<file path="config.mk">
export PLATFORM = asap7
export DESIGN_NAME = fetch_phase_flat
export DESIGN_NICKNAME = d
export VERILOG_FILES = /design/src/rtl/fetch_phase_pkg.sv /design/src/rtl/fetch_phase_if.sv /design/src/rtl/fetch_phase_inst_queue.sv /design/src/rtl/fetch_phase.sv /design/src/flat_wrapper.sv
export SDC_FILE = /design/constraint.sdc
export NUM_CORES = 1
export LEC_CHECK = 0
export BUFFER_PORTS_ARGS = -buffer_cell BUFx2_ASAP7_75t_R
export CAP_MARGIN = 20
export CORE_AREA = 1 1 17.8 18
export CORNER = TC
export DETAILED_ROUTE_END_ITERATION = 10
export DIE_AREA = 0 0 18.8 19
export PLACE_DENSITY = 0.78
export SYNTH_ARGS = -nofsm -noshare
export SYNTH_HDL_FRONTEND = slang
export SYNTH_SLANG_ARGS = --single-unit
export TNS_END_PERCENT = 50
</file>
<file path="constraint.sdc">
# times in ps, capacitances in fF
create_clock -name clk -period 1020 [get_ports clk]
set_input_delay 102 -clock clk [delete_from_list [all_inputs] [get_ports clk]]
set_output_delay 102 -clock clk [all_outputs]
set_load 10 [all_outputs]
</file>
<file path="src/rtl/fetch_phase_pkg.sv">
// Shared widths, FSM encoding and FIFO entry layout for the fetch phase.
package fetch_phase_pkg;
   localparam int unsigned PC_W   = 32;
   localparam int unsigned INST_W = 32;

   typedef enum logic {
      S_RUN   = 1'b0,
      S_FLUSH = 1'b1
   } fetch_state_e;

   typedef struct packed {
      logic [INST_W-1:0] inst;
      logic [PC_W-1:0]   pc;
   } fetch_entry_t;
endpackage

</file>
<file path="src/rtl/fetch_phase_if.sv">
// Fetch-phase signal bundle: instruction-memory port, redirect input, decode output.
interface fetch_phase_if;
   import fetch_phase_pkg::*;

   logic              imem_en;
   logic [PC_W-1:0]   imem_addr;
   logic [INST_W-1:0] imem_data;
   logic              redirect_valid;
   logic [PC_W-1:0]   redirect_pc;
   logic              stall;
   logic [INST_W-1:0] inst;
   logic [PC_W-1:0]   inst_pc;
   logic              inst_valid;

   modport master (
      output imem_en, imem_addr, inst, inst_pc, inst_valid,
      input  imem_data, redirect_valid, redirect_pc, stall
   );

   modport slave (
      input  imem_en, imem_addr, inst, inst_pc, inst_valid,
      output imem_data, redirect_valid, redirect_pc, stall
   );
endinterface

</file>
<file path="src/rtl/fetch_phase_inst_queue.sv">
// Two-entry instruction queue with flush; head entry is presented combinationally from storage.
module inst_queue
   import fetch_phase_pkg::*;
#(
   parameter int unsigned DEPTH = 2
) (
   input  logic         clk,
   input  logic         rst,
   input  logic         push_i,
   input  fetch_entry_t push_data_i,
   input  logic         pop_i,
   input  logic         flush_i,
   output fetch_entry_t head_o,
   output logic [1:0]   count_o
);
   fetch_entry_t mem_q [2];
   logic         rd_ptr_q;
   logic         wr_ptr_q;
   logic [1:0]   count_q;
   logic         do_push;
   logic         do_pop;

   // Guards keep the queue from ever over- or underflowing.
   assign do_pop  = pop_i && (count_q != 2'd0);
   assign do_push = push_i && ((count_q < 2'(DEPTH)) || do_pop);

   always_ff @(posedge clk or posedge rst) begin
      if (rst) begin
         mem_q[0] <= '0;
         mem_q[1] <= '0;
         rd_ptr_q <= 1'b0;
         wr_ptr_q <= 1'b0;
         count_q  <= 2'd0;
      end else if (flush_i) begin
         rd_ptr_q <= 1'b0;
         wr_ptr_q <= 1'b0;
         count_q  <= 2'd0;
      end else begin
         if (do_push) begin
            mem_q[wr_ptr_q] <= push_data_i;
            wr_ptr_q        <= ~wr_ptr_q;
         end
         if (do_pop) begin
            rd_ptr_q <= ~rd_ptr_q;
         end
         count_q <= count_q + 2'(do_push) - 2'(do_pop);
      end
   end

   assign head_o  = mem_q[rd_ptr_q];
   assign count_o = count_q;
endmodule

</file>
<file path="src/rtl/fetch_phase.sv">
// Instruction fetch: sequential PC generation, 1-cycle imem read, 2-deep queue toward decode, redirect flush.
module fetch_phase
   import fetch_phase_pkg::*;
#(
   parameter logic [PC_W-1:0] RESET_PC = 32'h0000_0000,
   parameter int unsigned     PC_STEP  = 4,
   parameter int unsigned     DEPTH    = 2
) (
   input logic          clk,
   input logic          rst,
   fetch_phase_if.master fp_io
);
   logic [PC_W-1:0] pc_q;
   logic [PC_W-1:0] req_pc_q;
   logic            inflight_q;
   logic            squash_q;
   fetch_state_e    state_q;

   logic [1:0]      count;
   logic [2:0]      occupancy;
   logic            deq;
   logic            enq;
   logic            issue;
   fetch_entry_t    enq_entry;
   fetch_entry_t    head;

   assign fp_io.inst_valid = (count != 2'd0);
   assign deq = fp_io.inst_valid && !fp_io.stall && !fp_io.redirect_valid;

   // Issue only if the returning word is guaranteed a free queue slot.
   assign occupancy = 3'(count) + 3'(inflight_q) - 3'(deq);
   assign issue     = !rst && !fp_io.redirect_valid && (occupancy < 3'(DEPTH));
   assign enq       = inflight_q && !squash_q;

   assign fp_io.imem_en   = issue;
   assign fp_io.imem_addr = pc_q;

   always_comb begin
      enq_entry      = '0;
      enq_entry.inst = fp_io.imem_data;
      enq_entry.pc   = req_pc_q;
   end

   always_ff @(posedge clk or posedge rst) begin
      if (rst) begin
         pc_q       <= RESET_PC;
         req_pc_q   <= '0;
         inflight_q <= 1'b0;
         squash_q   <= 1'b0;
         state_q    <= S_RUN;
      end else begin
         inflight_q <= issue;
         if (issue) begin
            pc_q     <= pc_q + PC_W'(PC_STEP);
            req_pc_q <= pc_q;
         end
         // Redirect wins in any state; S_FLUSH issues the target on the following cycle.
         if (fp_io.redirect_valid) begin
            pc_q     <= fp_io.redirect_pc;
            squash_q <= inflight_q;
            state_q  <= S_FLUSH;
         end else if (state_q == S_FLUSH) begin
            squash_q <= 1'b0;
            state_q  <= S_RUN;
         end
      end
   end

   inst_queue #(
      .DEPTH (DEPTH)
   ) u_inst_queue (
      .clk         (clk),
      .rst         (rst),
      .push_i      (enq),
      .push_data_i (enq_entry),
      .pop_i       (deq),
      .flush_i     (fp_io.redirect_valid),
      .head_o      (head),
      .count_o     (count)
   );

   assign fp_io.inst    = head.inst;
   assign fp_io.inst_pc = head.pc;
endmodule

</file>
<file path="src/flat_wrapper.sv">
// flat-port wrapper written by rule: the top's interface ports become plain ports
module fetch_phase_flat import fetch_phase_pkg::*;
#(
   parameter logic [PC_W-1:0] RESET_PC = 32'h0000_0000,
   parameter int unsigned     PC_STEP  = 4,
   parameter int unsigned     DEPTH    = 2
)
  (clk, rst, fp_io_imem_en, fp_io_imem_addr, fp_io_inst, fp_io_inst_pc, fp_io_inst_valid, fp_io_imem_data, fp_io_redirect_valid, fp_io_redirect_pc, fp_io_stall);
  fetch_phase_if fp_io_i ();
  input logic clk;
  input logic rst;
  output wire logic [$bits(fp_io_i.imem_en)-1:0] fp_io_imem_en;
  output wire logic [$bits(fp_io_i.imem_addr)-1:0] fp_io_imem_addr;
  output wire logic [$bits(fp_io_i.inst)-1:0] fp_io_inst;
  output wire logic [$bits(fp_io_i.inst_pc)-1:0] fp_io_inst_pc;
  output wire logic [$bits(fp_io_i.inst_valid)-1:0] fp_io_inst_valid;
  input wire logic [$bits(fp_io_i.imem_data)-1:0] fp_io_imem_data;
  input wire logic [$bits(fp_io_i.redirect_valid)-1:0] fp_io_redirect_valid;
  input wire logic [$bits(fp_io_i.redirect_pc)-1:0] fp_io_redirect_pc;
  input wire logic [$bits(fp_io_i.stall)-1:0] fp_io_stall;
  assign fp_io_imem_en = fp_io_i.imem_en;
  assign fp_io_imem_addr = fp_io_i.imem_addr;
  assign fp_io_inst = fp_io_i.inst;
  assign fp_io_inst_pc = fp_io_i.inst_pc;
  assign fp_io_inst_valid = fp_io_i.inst_valid;
  assign fp_io_i.imem_data = fp_io_imem_data;
  assign fp_io_i.redirect_valid = fp_io_redirect_valid;
  assign fp_io_i.redirect_pc = fp_io_redirect_pc;
  assign fp_io_i.stall = fp_io_stall;
  fetch_phase #(.RESET_PC(RESET_PC), .PC_STEP(PC_STEP), .DEPTH(DEPTH)) u_core (.clk(clk), .rst(rst), .fp_io(fp_io_i));
endmodule
</file>
After elaboration in Yosys (flattened, before gate mapping)
Cells that the tools add are included.

Multiply operators: 0. Muxes and demuxes: 16. Bitwise operators: 5. Add/sub/neg operators: 5. Divide/modulo/power cells: 0. Eq/ne operators: 0. $lt $le $gt $ge: 5. Shift operators: 0. Reductions and logical operators: 19.

Operators with widths (number): two-way mux 64 bit (4); bitwise mux 128 bit (1); demux 64 bit (select 1 bit) (1); two-way mux 32 bit (2); adder 32 x 3 -> 32 bit, second input constant (1); nonzero test 2 bit (5); logical AND 1 bit (8); two-way mux 1 bit (7); >= comparator 2 bit, second input constant (2); zero test 1 bit (4); NOT 1 -> 2 bit (2); adder 2 x 1 -> 3 bit (1); < comparator 3 x 2 -> 1 bit, second input constant (1); NOT 1 bit (3); subtractor 3 x 1 -> 3 bit (1); adder 2 x 1 -> 2 bit (1); < comparator 2 x 1 -> 1 bit, second input constant (1); < comparator 2 bit, second input constant (1); two-way mux 2 bit (1); AND reduction 2 bit (1); subtractor 2 x 1 -> 2 bit (1); logical OR 1 bit (1).

Bits in latches: 0. Flip-flop bits (word level): 199. Word-level logic and storage cells: 62. Memory bits (writable): 0. Bits in read-only memories: 0. Input port bits: 68. Memories: 0. Output and inout bits: 98.

Longest topological paths before layout
Gate-level depths: netlist of the first run.

Depth in word-level cells: 9. Mapped depth: 8. Depth with buffers taken out: 6.

Modules after synthesis
From an unflattened synthesis of the first run, not the netlist that was laid out.

Cells, all modules: 1022. Area total of the unflattened synthesis: 149.285 µm².

Modules (own cells, without submodules): inst_queue (times used 1, seq. area each 50.039 µm², cells an instance 648, area an instance 97.686 µm²); fetch_phase (times used 1, seq. area each 25.398 µm², cells an instance 374, area an instance 51.599 µm²).

Least setup slack after synthesis of the first run
OpenSTA, ideal clock, no wires.

Path kind: input -> register. Start: input port rst. End: register u_core.pc_q[5] (netlist: u_core.fp_io.imem_addr[5]). Path slack: -55.8 ps. Library setup time: 8.4 ps. Buffers on the path: 1. Arrival time: 1067.4 ps. Stages: 5. Data required time: 1011.6 ps. Path through: INVx1 > AOI221x1 > BUFx2 > AO21x1 > AO222x2.

Longest elaborated chain between the ends: 4.

RTL lines: from (decl) (line flat_wrapper.sv:11) `input logic rst;`; zero test 1 bit (line fetch_phase.sv:32) `assign issue = !rst && !fp_io.redirect_valid && (occupancy < 3'(DEPTH));`; logical AND 1 bit (2 in a row) (line fetch_phase.sv:32); nonzero test 2 bit (no source line); to (signal assigned) (line fetch_phase.sv:54) `pc_q <= pc_q + PC_W'(PC_STEP);`; to (signal assigned) (line fetch_phase.sv:59) `pc_q <= fp_io.redirect_pc;`; to (decl) (line fetch_phase.sv:13) `logic [PC_W-1:0] pc_q;`.

No other way between the ends. A chain may end at the register's enable or synchronous reset.

Final worst setup path of the first run
Start: register u_core.u_inst_queue.rd_ptr_q. End: output port fp_io_inst_pc[18].

Longest elaborated chain between the ends: 4.

RTL lines: from (decl) (line fetch_phase_inst_queue.sv:17) `logic rd_ptr_q;`; from (signal assigned) (line fetch_phase_inst_queue.sv:44) `rd_ptr_q <= ~rd_ptr_q;`; NOT 1 -> 2 bit (not written as such) (line fetch_phase_inst_queue.sv:50) `assign head_o = mem_q[rd_ptr_q];`; two-way mux 64 bit (not written as such) (3 in a row) (line fetch_phase_inst_queue.sv:50); to (decl) (line flat_wrapper.sv:15) `output wire logic [$bits(fp_io_i.inst_pc)-1:0] fp_io_inst_pc;`.

No other way between the ends. The select of a mux whose other input is x is not followed.

==> out/metrics.yaml, run 1 <==
routing:
  wire_per_inst_um: 1.937
  num_vias: 9995
  routed_wl_um: 2813
  first_iter_violations: 278
  dr.pass1.iters: 4
  drc: 0
  via_per_inst: 6.884
  postRouteAntennaNets: 0
floorplan:
  core_um2: 280.2
  dieArea_um2: 357.2
  start_util: 0.5229
  boundaryPins: 166
  rows: 62
  die_x_um: 18.80
  fp.dieH_um: 19
yosys:
  syn_area_um2: 146.5
  synthTopCellsByArea: "DFFASRHQNx1 (51%), OA21x2 (13%), NAND2x1 (9.6%)"
  ys.flop_type: "DFFASRHQNx1"
  yosys-top-cells-count: "DFFASRHQNx1 (199), OA21x2 (190), NAND2x1 (160)"
  synth_xor_area_frac: 0.005473
  synth_comb_area_leader: "compound AO/OA/AOI/OAI gates"
  synth_compound_area_frac: 0.2212
  yosys.area_share.simple: 0.1914
  netlist_instances: 994
  async_reset_ff_frac: 1.000
  synth_fa_ha_area_frac: 0
  synth_top_cell_area_share: 0.5148
  yosysSeqAreaShare: 0.5148
  yosysUniqueCellTypes: 34
  yosys.cell_count.top_type: "DFFASRHQNx1"
  yosys.area.top_type: "DFFASRHQNx1"
  avgSynthCellArea_um2: 0.1474
  ys_ff_latch: 199
  yosysWarnings: 1
clocking:
  cts_tree: "done"
  clk_pin_slew_ps: 19
  htreeDepth: 4
  cts_setup_buffers: 0
  cts.repair.resized: 0
  hold_buffers: 0
  cts-buffers-inserted: 17
  root_buffer: "BUFx4"
  cts_sinks: 199
  clockBufferDepth: 2
  insertion_delay_ps: 88
worst_setup_path:
  slowest_delay_ps: 126
  cp.required_ps: 918
  r2r_slack_ps: 620
  crit_arrival_ps: 442
  cpMaxStageDelayCell: "DFFASRHQNx1"
  critPathKind: "flop to primary output"
  crit_fanout: 112
  end_kind: "primary output"
  crit_chain: "BUFx6f > OA21x2 > BUFx2"
  critical_path.startpoint_type: "flop"
layout:
  post-route-util: 0.6155
  fin_nets: 1383
  syn2layout_area_growth_pct: 17.71
  n_antenna_cell: 0
  drive_gt1_frac: 0.3705
grt:
  grt_use_m4: 0.03254
  m2_usage: 0.2436
  grt_start_max_net_pins: 132
  use_m3: 0.1809
  grt-ovfl-total: 0
  grt_pass1_wl_um: 4459
  busiest_layer: "M2"
  grt_usage: 0.09615
  grt_pass1_vias: 8902
power:
  irDropWorstVdd_uv: 2692
  cellInternalPower_mw: 0.5795
  seq_power_share: 0.400
  p_switching_mw: 0.3936
  power_frac_comb: 0.420
  leakage_nw: 114.7
  clock_power_share: 0.180
  cellPowerDensity_nw_per_um2: 5642
  p_sw_frac: 0.4044
timing:
  slew_headroom: -0.02651
  final.period_utilization: 0.5338
  tightest_slew_ps: 328.5
  fin_tns_setup_ps: 0
  setup_viol: 0
  fin_worst_skew_ps: 6.655
  fin_crit_ps: 544.5
  slew_violations: 21
  hold_viol_final: 0
  fmax_mhz: 1837
  rsz0062_at_grt: "no"
place:
  place_congestion: 0.5551
  io_buffers: 165
  place_hpwl_um: 1906
status:
  failed_checks: "max-slew violations"
  status: "complete, but fails checks"
worst_hold_path:
  hold_class: "primary input to flop"
job:
  drv_cap: 0
==> metrics by stage <==
stage | setup WS (ps) | std cells | hold WS (ps) | area, um^2 | power (mW)
after detailed placement | 489.0 | 1420 | 59.20 | 166.5 | 0.8042
after global placement | 496.5 | 1420 | 58.66 | 166.5 | 0.7995
final | 475.5 | 1452 | 36.29 | 172.5 | 0.9731
after CTS | 492.0 | 1452 | 34.86 | 172.5 | 0.9773
after global routing | 463.9 | 1452 | 30.47 | 172.5 | 1.002
after floorplan | 346.5 | 1192 | 56.76 | 155.2 | 0.7371
==> cell families after synthesis <==
group           after synthesis
compound gates              302
xor+xnor                      5
buf+inv                     176
flops                       199
other cells                   1
simple gates                311
==> path summary, 6_finish.rpt <==
check,start,depth (start not counted),end
max in group asynchronous,rst,3,u_core.u_inst_queue.mem_q[19]
setup / recovery,u_core.u_inst_queue.rd_ptr_q,3,fp_io_inst_pc[18]
min in group asynchronous,rst,2,u_core.fp_io.imem_addr[10]
setup reg to reg,u_core.u_inst_queue.count_o[1],4,u_core.u_inst_queue.mem_q[96]
hold / removal,fp_io_imem_data[4],2,u_core.u_inst_queue.mem_q[100]
hold reg to reg,u_core.u_inst_queue.mem_q[65],1,u_core.u_inst_queue.mem_q[65]
==> critical path, delay by kind of cell (launching register included) <==
| kind | cells | cell delay (ps) |
|---|---|---|
| AOI/OAI and AO/OA | 1 | 55 |
| buffers and inverters | 2 | 116 |
| DFF | 1 | 126 |
==> sequential cells by signal, summed over array words and instances, names as in the netlist <==
register,cells
u_core.req_pc_q,32
u_core.fp_io.imem_addr,32
u_core.u_inst_queue.mem_q,128
u_core.state_q,1
u_core.u_inst_queue.wr_ptr_q,1
u_core.u_inst_queue.rd_ptr_q,1
u_core.squash_q,1
u_core.u_inst_queue.count_o,2
u_core.inflight_q,1
==> routing by layer <==
layer | share of wire | routed length, um
M7 | 0 | 0
M6 | 0 | 0
M5 | 0.021 | 58
M4 | 0.12 | 349
M3 | 0.47 | 1320
M2 | 0.39 | 1084
==> area by class of cell <==
cell class,instances,area (um^2)
Multi-Input combinational cell,618,61.27
Clock buffer,19,3.747
Tap cell,124,3.616
Clock inverter,13,2.187
Sequential cell,199,75.44
Tie cell,199,8.704
Timing Repair Buffer,170,12.64
Inverter,110,4.884
Fill cell,1471,107.7
==> layout by cell type (no fill, tap or decap), types with 2 or more instances in the layout <==
cell type	count
AO32x1	9
TIEHIx1	199
INVx6	3
BUFx2	165
OR2x2	37
AO222x2	3
AOI221x1	2
INVx3	2
BUFx10	17
OR4x1	9
AND4x1	8
NOR2x1	14
NAND3x1	2
AOI21x1	37
AND3x1	7
OA31x2	2
INVx4	2
CKINVDCx5p33	3
AND5x1	2
NOR3x1	4
NAND2x1	160
AND2x2	43
OR3x1	21
OA211x2	7
INVx5	3
BUFx6f	3
OR5x1	3
DFFASRHQNx1	199
XNOR2x2	4
AO221x1	7
AO21x1	34
INVx1	108
OA21x2	190
OAI21x1	2
BUFx3	2
AO22x1	7
==> power by group through the flow <==
stage / registers [mW] / clock network [mW] / logic, mW
CTS: 0.389 / 0.177 / 0.411
finish: 0.389 / 0.175 / 0.409
global placement: 0.394 / 0 / 0.406
global route: 0.394 / 0.184 / 0.425
detailed placement: 0.395 / 0 / 0.409
floorplan: 0.388 / 0 / 0.349
Power figures use the tool's default switching activity.
==> run 2, diff against run 1 <==
ABC_AREA = 1   (was unset)
CORE_AREA = 1 1 18.1 18.3   (was 1 1 17.8 18)
DIE_AREA = 0 0 19.1 19.3   (was 0 0 18.8 19)
PLACE_DENSITY = 0.77   (was 0.78)
clock period = 570 ps   (was 1020 ps; I/O delays follow)
==> run 2 against run 1 <==
Register-to-register slack worse by 450 ps. Count of clock-buffer cells in the layout unchanged. Power is 57% higher. Critical path type unchanged. Global-route usage rose by 0.63 points. Area after synthesis is 7.6% higher. Sequential power grew 52%. Clock skew grew 1.0 ps. Critical endpoint is now fp_io_imem_en. Non-clock buffer count increased by 57. The run now ends clean. Sequential share of layout area is 3.6 points lower.
==> out/metrics.yaml, run 2 <==
yosys:
  yosys.area.top_type: "DFFASRHQNx1"
  ys.flop_type: "DFFASRHQNx1"
  syn_area_um2: 157.6
  avgSynthCellArea_um2: 0.1402
  yosysWarnings: 1
  netlist_instances: 1124
  synthTopCellsByArea: "DFFASRHQNx1 (48%), NOR2x1 (11%), AO21x1 (8.5%)"
  async_reset_ff_frac: 1.000
  ys_ff_latch: 199
  yosys-top-cells-count: "DFFASRHQNx1 (199), NOR2x1 (198), AO21x1 (154)"
  yosysUniqueCellTypes: 25
  yosys.cell_count.top_type: "DFFASRHQNx1"
  synth_top_cell_area_share: 0.4787
  yosysSeqAreaShare: 0.4787
power:
  finalPower_mw: 1.531
  cellPowerDensity_nw_per_um2: 8158
  leakage_nw: 120.2
  irDropWorstVdd_uv: 3089
worst_hold_path:
  hold_start: "fp_io_redirect_pc[19]"
  hold_class: "primary input to flop"
  holdPathStages: 4
worst_setup_path:
  crit_chain: "INVx1 > OAI21x1 > NAND2x2 > INVx3 > BUFx2"
  cpMaxStageDelayCell: "DFFASRHQNx1"
  startpoint: "u_core.u_inst_queue.count_o[1]"
  r2r_slack_ps: 170
  critical_path.startpoint_type: "flop"
  crit_fanout: 37
  crit_arrival_ps: 350
  r2r-start: "u_core.inflight_q"
  end_kind: "primary output"
  critPathKind: "flop to primary output"
  cp.required_ps: 513
  slowest_delay_ps: 79
  worst-r2r-cell-count: 6
timing:
  rsz0062_at_grt: "no"
  setup_viol: 0
  fin_worst_skew_ps: 7.659
  setup_slack_ps: 163.2
  tightest_slew_ps: 287.9
  hold_viol_final: 0
  slew_headroom: 0.1004
  slew_violations: 0
  fin_crit_ps: 406.8
  fmax_mhz: 2458
  final.period_utilization: 0.7137
  fin_tns_setup_ps: 0
routing:
  dr.pass1.iters: 3
  postRouteAntennaNets: 0
  num_vias: 10780
  wire_per_inst_um: 1.857
  via_per_inst: 6.560
  first_iter_violations: 332
  routed_wl_um: 3053
  drc: 0
layout:
  n_antenna_cell: 0
  post-route-util: 0.6467
  layoutNonFillerInstCount: 1644
  drive_gt1_frac: 0.2503
  layout_common_cells: "BUFx2 (216), DFFASRHQNx1 (199), TIEHIx1 (199)"
  syn2layout_area_growth_pct: 19.11
  largest_reg_flops: 128
  final_common_cell: "BUFx2"
  fin_nets: 1573
  largest_register: "u_core.u_inst_queue.mem_q"
grt:
  grt_pass1_vias: 10020
  grt_pass1_wl_um: 4901
  grt-ovfl-total: 0
  grt_usage: 0.1024
  grt_start_max_net_pins: 120
clocking:
  root_buffer: "BUFx4"
  htreeDepth: 4
  cts_sinks: 199
  insertion_delay_ps: 89
  cts-buffers-inserted: 17
  cts_tree: "done"
  hold_buffers: 49
  clockBufferDepth: 2
  clk_pin_slew_ps: 23
  cts.repair.resized: 0
  cts_setup_buffers: 0
place:
  place_congestion: 0.5520
  place_hpwl_um: 2155
  pre_cts_ws_ps: 158.8
  io_buffers: 165
  dp.cells: 1561
floorplan:
  start_util: 0.5429
  boundaryPins: 166
  die_x_um: 19.10
  rows: 63
  fp.dieH_um: 19.30
  dieArea_um2: 368.6
  core_um2: 290.3
status:
  status: "completed"
job:
  drv_cap: 0
-- run 2: metrics by stage --
step,hold WS (ps),instance area (um^2)
3_3_place_gp,61.87,177.5
2_1_floorplan,46.62,166.3
4_1_cts,2.688,187.6
3_5_place_dp,62.77,177.5
6_report,2.688,187.7
5_1_grt,0.2051,187.7
-- run 2: per-layer routing --
metal  routed length, um  global-route usage
M7                     0                   0
M6                     0                   0
M5                    73             0.02193
M4                   324             0.03182
M3                  1544              0.2125
M2                  1111              0.2350
-- run 2: worst max-delay path, delay by kind of cell (launching register included) --
kind                   cells  cell delay, ps
and+or+nand+nor            1              21
buffers and inverters      3             130
AOI/OAI and AO/OA          1              24
DFF                        1              79
-- run 2: cell type report --
type	count	area (um^2)
Multi-Input combinational cell	722	70.09
Clock buffer	19	3.776
Sequential cell	199	75.44
Inverter	139	6.240
Tie cell	199	8.704
Fill cell	1574	102.5
Tap cell	126	3.674
Clock inverter	13	2.741
Timing Repair Buffer	227	17.06
-- run 2: where the power goes --
part | switching (mW) | internal (mW) | leakage [nW] | total (mW)
registers | 0.0791 | 0.511 | 35.0 | 0.590
clock network | 0.170 | 0.154 | 7.59 | 0.324
logic | 0.394 | 0.223 | 77.6 | 0.617
total | 0.643 | 0.888 | 120 | 1.53
-- run 2: final timing paths --
check | endpoint
worst max-delay path | fp_io_imem_en
worst min-delay path | u_core.fp_io.imem_addr[19]
worst max register to register | u_core.u_inst_queue.mem_q[26]
worst min register to register | u_core.u_inst_queue.mem_q[20]
max in group asynchronous | u_core.u_inst_queue.mem_q[89]
min in group asynchronous | u_core.fp_io.imem_addr[11]
-- run 2: kinds of logic (layout without fill, tap and decap cells) --
family	Yosys count	count (layout)	share of synthesized area
flip-flops	199	199	0.4787
buffers and inverters	202	398	0.07633
AO/OA/AOI/OAI	308	308	0.1943
other	1	199	0.0002775
AND/OR/NAND/NOR	402	402	0.2382
XOR/XNOR	12	12	0.01221
==> run 3, diff against run 2 <==
clock period = 405 ps   (was 570 ps; I/O delays follow)
==> run 3 against run 2 <==
Sequential power rose by 41%. Wire length rose by 3.7%. Design area rose by 3.0%. Clock power rose by 33%. Via count rose by 3.6%. Non-clock buffer count rose by 85. Worst setup slack got worse by 140 ps. Register-to-register slack got worse by 95 ps. Power rose by 40%. Critical path depth did not move. Critical endpoint unchanged.
==> out/metrics.yaml, run 3 (synthesized netlist as in run 2, its figures left out) <==
grt:
  grt_pass1_wl_um: 5078
  grt_start_max_net_pins: 97
  grt_pass1_vias: 10340
  grt_usage: 0.1061
  grt-ovfl-total: 0
worst_setup_path:
  crit_chain: "INVx1 > OAI21x1 > NAND2x2 > INVx4 > BUFx2"
  cpMaxStageDelayCell: "DFFASRHQNx1"
  crit_arrival_ps: 345
  cp.required_ps: 365
  r2r-start: "u_core.inflight_q"
  critical_path.startpoint_type: "flop"
  end_kind: "primary output"
  slowest_delay_ps: 79
  cp.depth: 5
  critical-path-top-delay-family: "buffers and inverters"
  crit_fanout: 37
  startpoint: "u_core.u_inst_queue.count_o[1]"
  crit_end: "fp_io_imem_en"
  worst-r2r-cell-count: 6
  critPathBufInv: 3
  reg2reg_to: "u_core.u_inst_queue.mem_q[23]"
  critPathKind: "flop to primary output"
  r2r_slack_ps: 76
timing:
  rsz0062_at_grt: "no"
  fin_worst_skew_ps: 7.186
  hold_viol_final: 0
  slew_headroom: 0.3843
  fin_crit_ps: 385.7
  whs_ps: 4.512
  setup_viol: 0
  fmax_mhz: 2593
  tightest_slew_ps: 197.0
  slew_violations: 0
  fin_tns_setup_ps: 0
  final.period_utilization: 0.9524
floorplan:
  boundaryPins: 166
  start_util: 0.5429
  core_um2: 290.3
  fp.dieH_um: 19.30
  die_x_um: 19.10
  rows: 63
  dieArea_um2: 368.6
routing:
  drc: 0
  dr.pass1.iters: 6
  first_iter_violations: 234
  num_vias: 11170
  m4_length_um: 329
  via_per_inst: 6.463
  postRouteAntennaNets: 0
  wire_per_inst_um: 1.832
  routed_wl_um: 3167
  wl_m3_um: 1606
  wl_m2_um: 1151
clocking:
  htreeDepth: 4
  insertion_delay_ps: 88
  cts-buffers-inserted: 17
  clockBufferDepth: 2
  cts_sinks: 199
  root_buffer: "BUFx4"
  cts_tree: "done"
  clk_pin_slew_ps: 20
layout:
  post-route-util: 0.6662
  largest_reg_flops: 128
  final_common_cell: "BUFx2"
  largest_register: "u_core.u_inst_queue.mem_q"
  n_antenna_cell: 0
  syn2layout_area_growth_pct: 22.69
  drive_gt1_frac: 0.2901
  layout_common_cells: "BUFx2 (297), DFFASRHQNx1 (199), TIEHIx1 (199)"
  layoutNonFillerInstCount: 1729
  fin_nets: 1658
place:
  place_hpwl_um: 2184
  place_congestion: 0.5526
  io_buffers: 165
  dp.cells: 1567
job:
  drv_cap: 0
worst_hold_path:
  hold_start: "fp_io_imem_data[31]"
  hold_class: "primary input to flop"
status:
  status: "completed"
power:
  cellPowerDensity_nw_per_um2: 11100
  irDropWorstVdd_uv: 5247
  finalPower_mw: 2.147
  leakage_nw: 127.1
[run 3: changes by cell type in the layout (fill, tap and decap cells not counted), moves of 2 or more]
cell          previous run  this run
BUFx2                  216       297
BUFx6f                   4         8
CKINVDCx6p67             3         0
INVx3                    3         1
INVx4                    4         7
INVx5                    2         4
INVx8                    2         0
[run 3: area by class of cell]
| cell class | instances | area (um^2) |
|---|---|---|
| multi-input combinational | 722 | 70.09 |
| fill | 1516 | 96.90 |
| sequential | 199 | 75.44 |
| clock inverter | 11 | 1.502 |
| inverter | 139 | 6.255 |
| tap | 126 | 3.674 |
| timing repair buffer | 312 | 23.81 |
| clock buffer | 21 | 3.893 |
| tie | 199 | 8.704 |
[run 3: where the power goes]
group | internal [mW] | switching (mW) | leakage [nW]
clock | 0.211 | 0.219 | 7.05
combinational | 0.326 | 0.558 | 85.0
sequential | 0.720 | 0.113 | 35.0
total | 1.26 | 0.890 | 127
[run 3: stage by stage]
| step | instance area, um^2 | setup WS (ps) |
|---|---|---|
| 2_1_floorplan | 166.3 | 100.3 |
| 3_3_place_gp | 178.5 | 63.72 |
| 3_5_place_dp | 178.5 | 59.83 |
| 4_1_cts | 192.3 | 10.53 |
| 5_1_grt | 193.4 | 4.178 |
| 6_report | 193.4 | 19.30 |
[run 3: per-layer routing]
layer  up-vias  GRT usage  share of wire
M1        4298          -              -
M2        6142     0.2505           0.36
M3         639     0.2173           0.51
M4          95    0.02841           0.10
M5           0    0.02339          0.025
M6           0          0              0
M7           -          0              0
[run 3: what timing repair did]
item,in CTS,in global routing
gates resized for setup,0,1
setup buffers,0,0
endpoints found under the hold margin,143,15
hold buffers,115,15
endpoints found under the setup margin,0,1
[run 3: worst reg2reg max path: cells and delay by family, from the launching register on]
family / cells / stage delay, ps
compound gates: 1 / 99
simple gates: 3 / 77
flops: 1 / 74
buf+inv: 2 / 57
[run 3: how the worst min path moves through the flow]
stage                     slack (ps)  cells after the start                        endpoint
after floorplan                   30                      0                  u_core.state_q
after global placement            63                      1       u_core.fp_io.imem_addr[4]
after detailed placement          63                      3       u_core.fp_io.imem_addr[5]
after CTS                        0.7                      4  u_core.u_inst_queue.mem_q[117]
after global routing            -0.2                      5       u_core.fp_io.imem_addr[9]
final                              5                      4  u_core.u_inst_queue.mem_q[127]
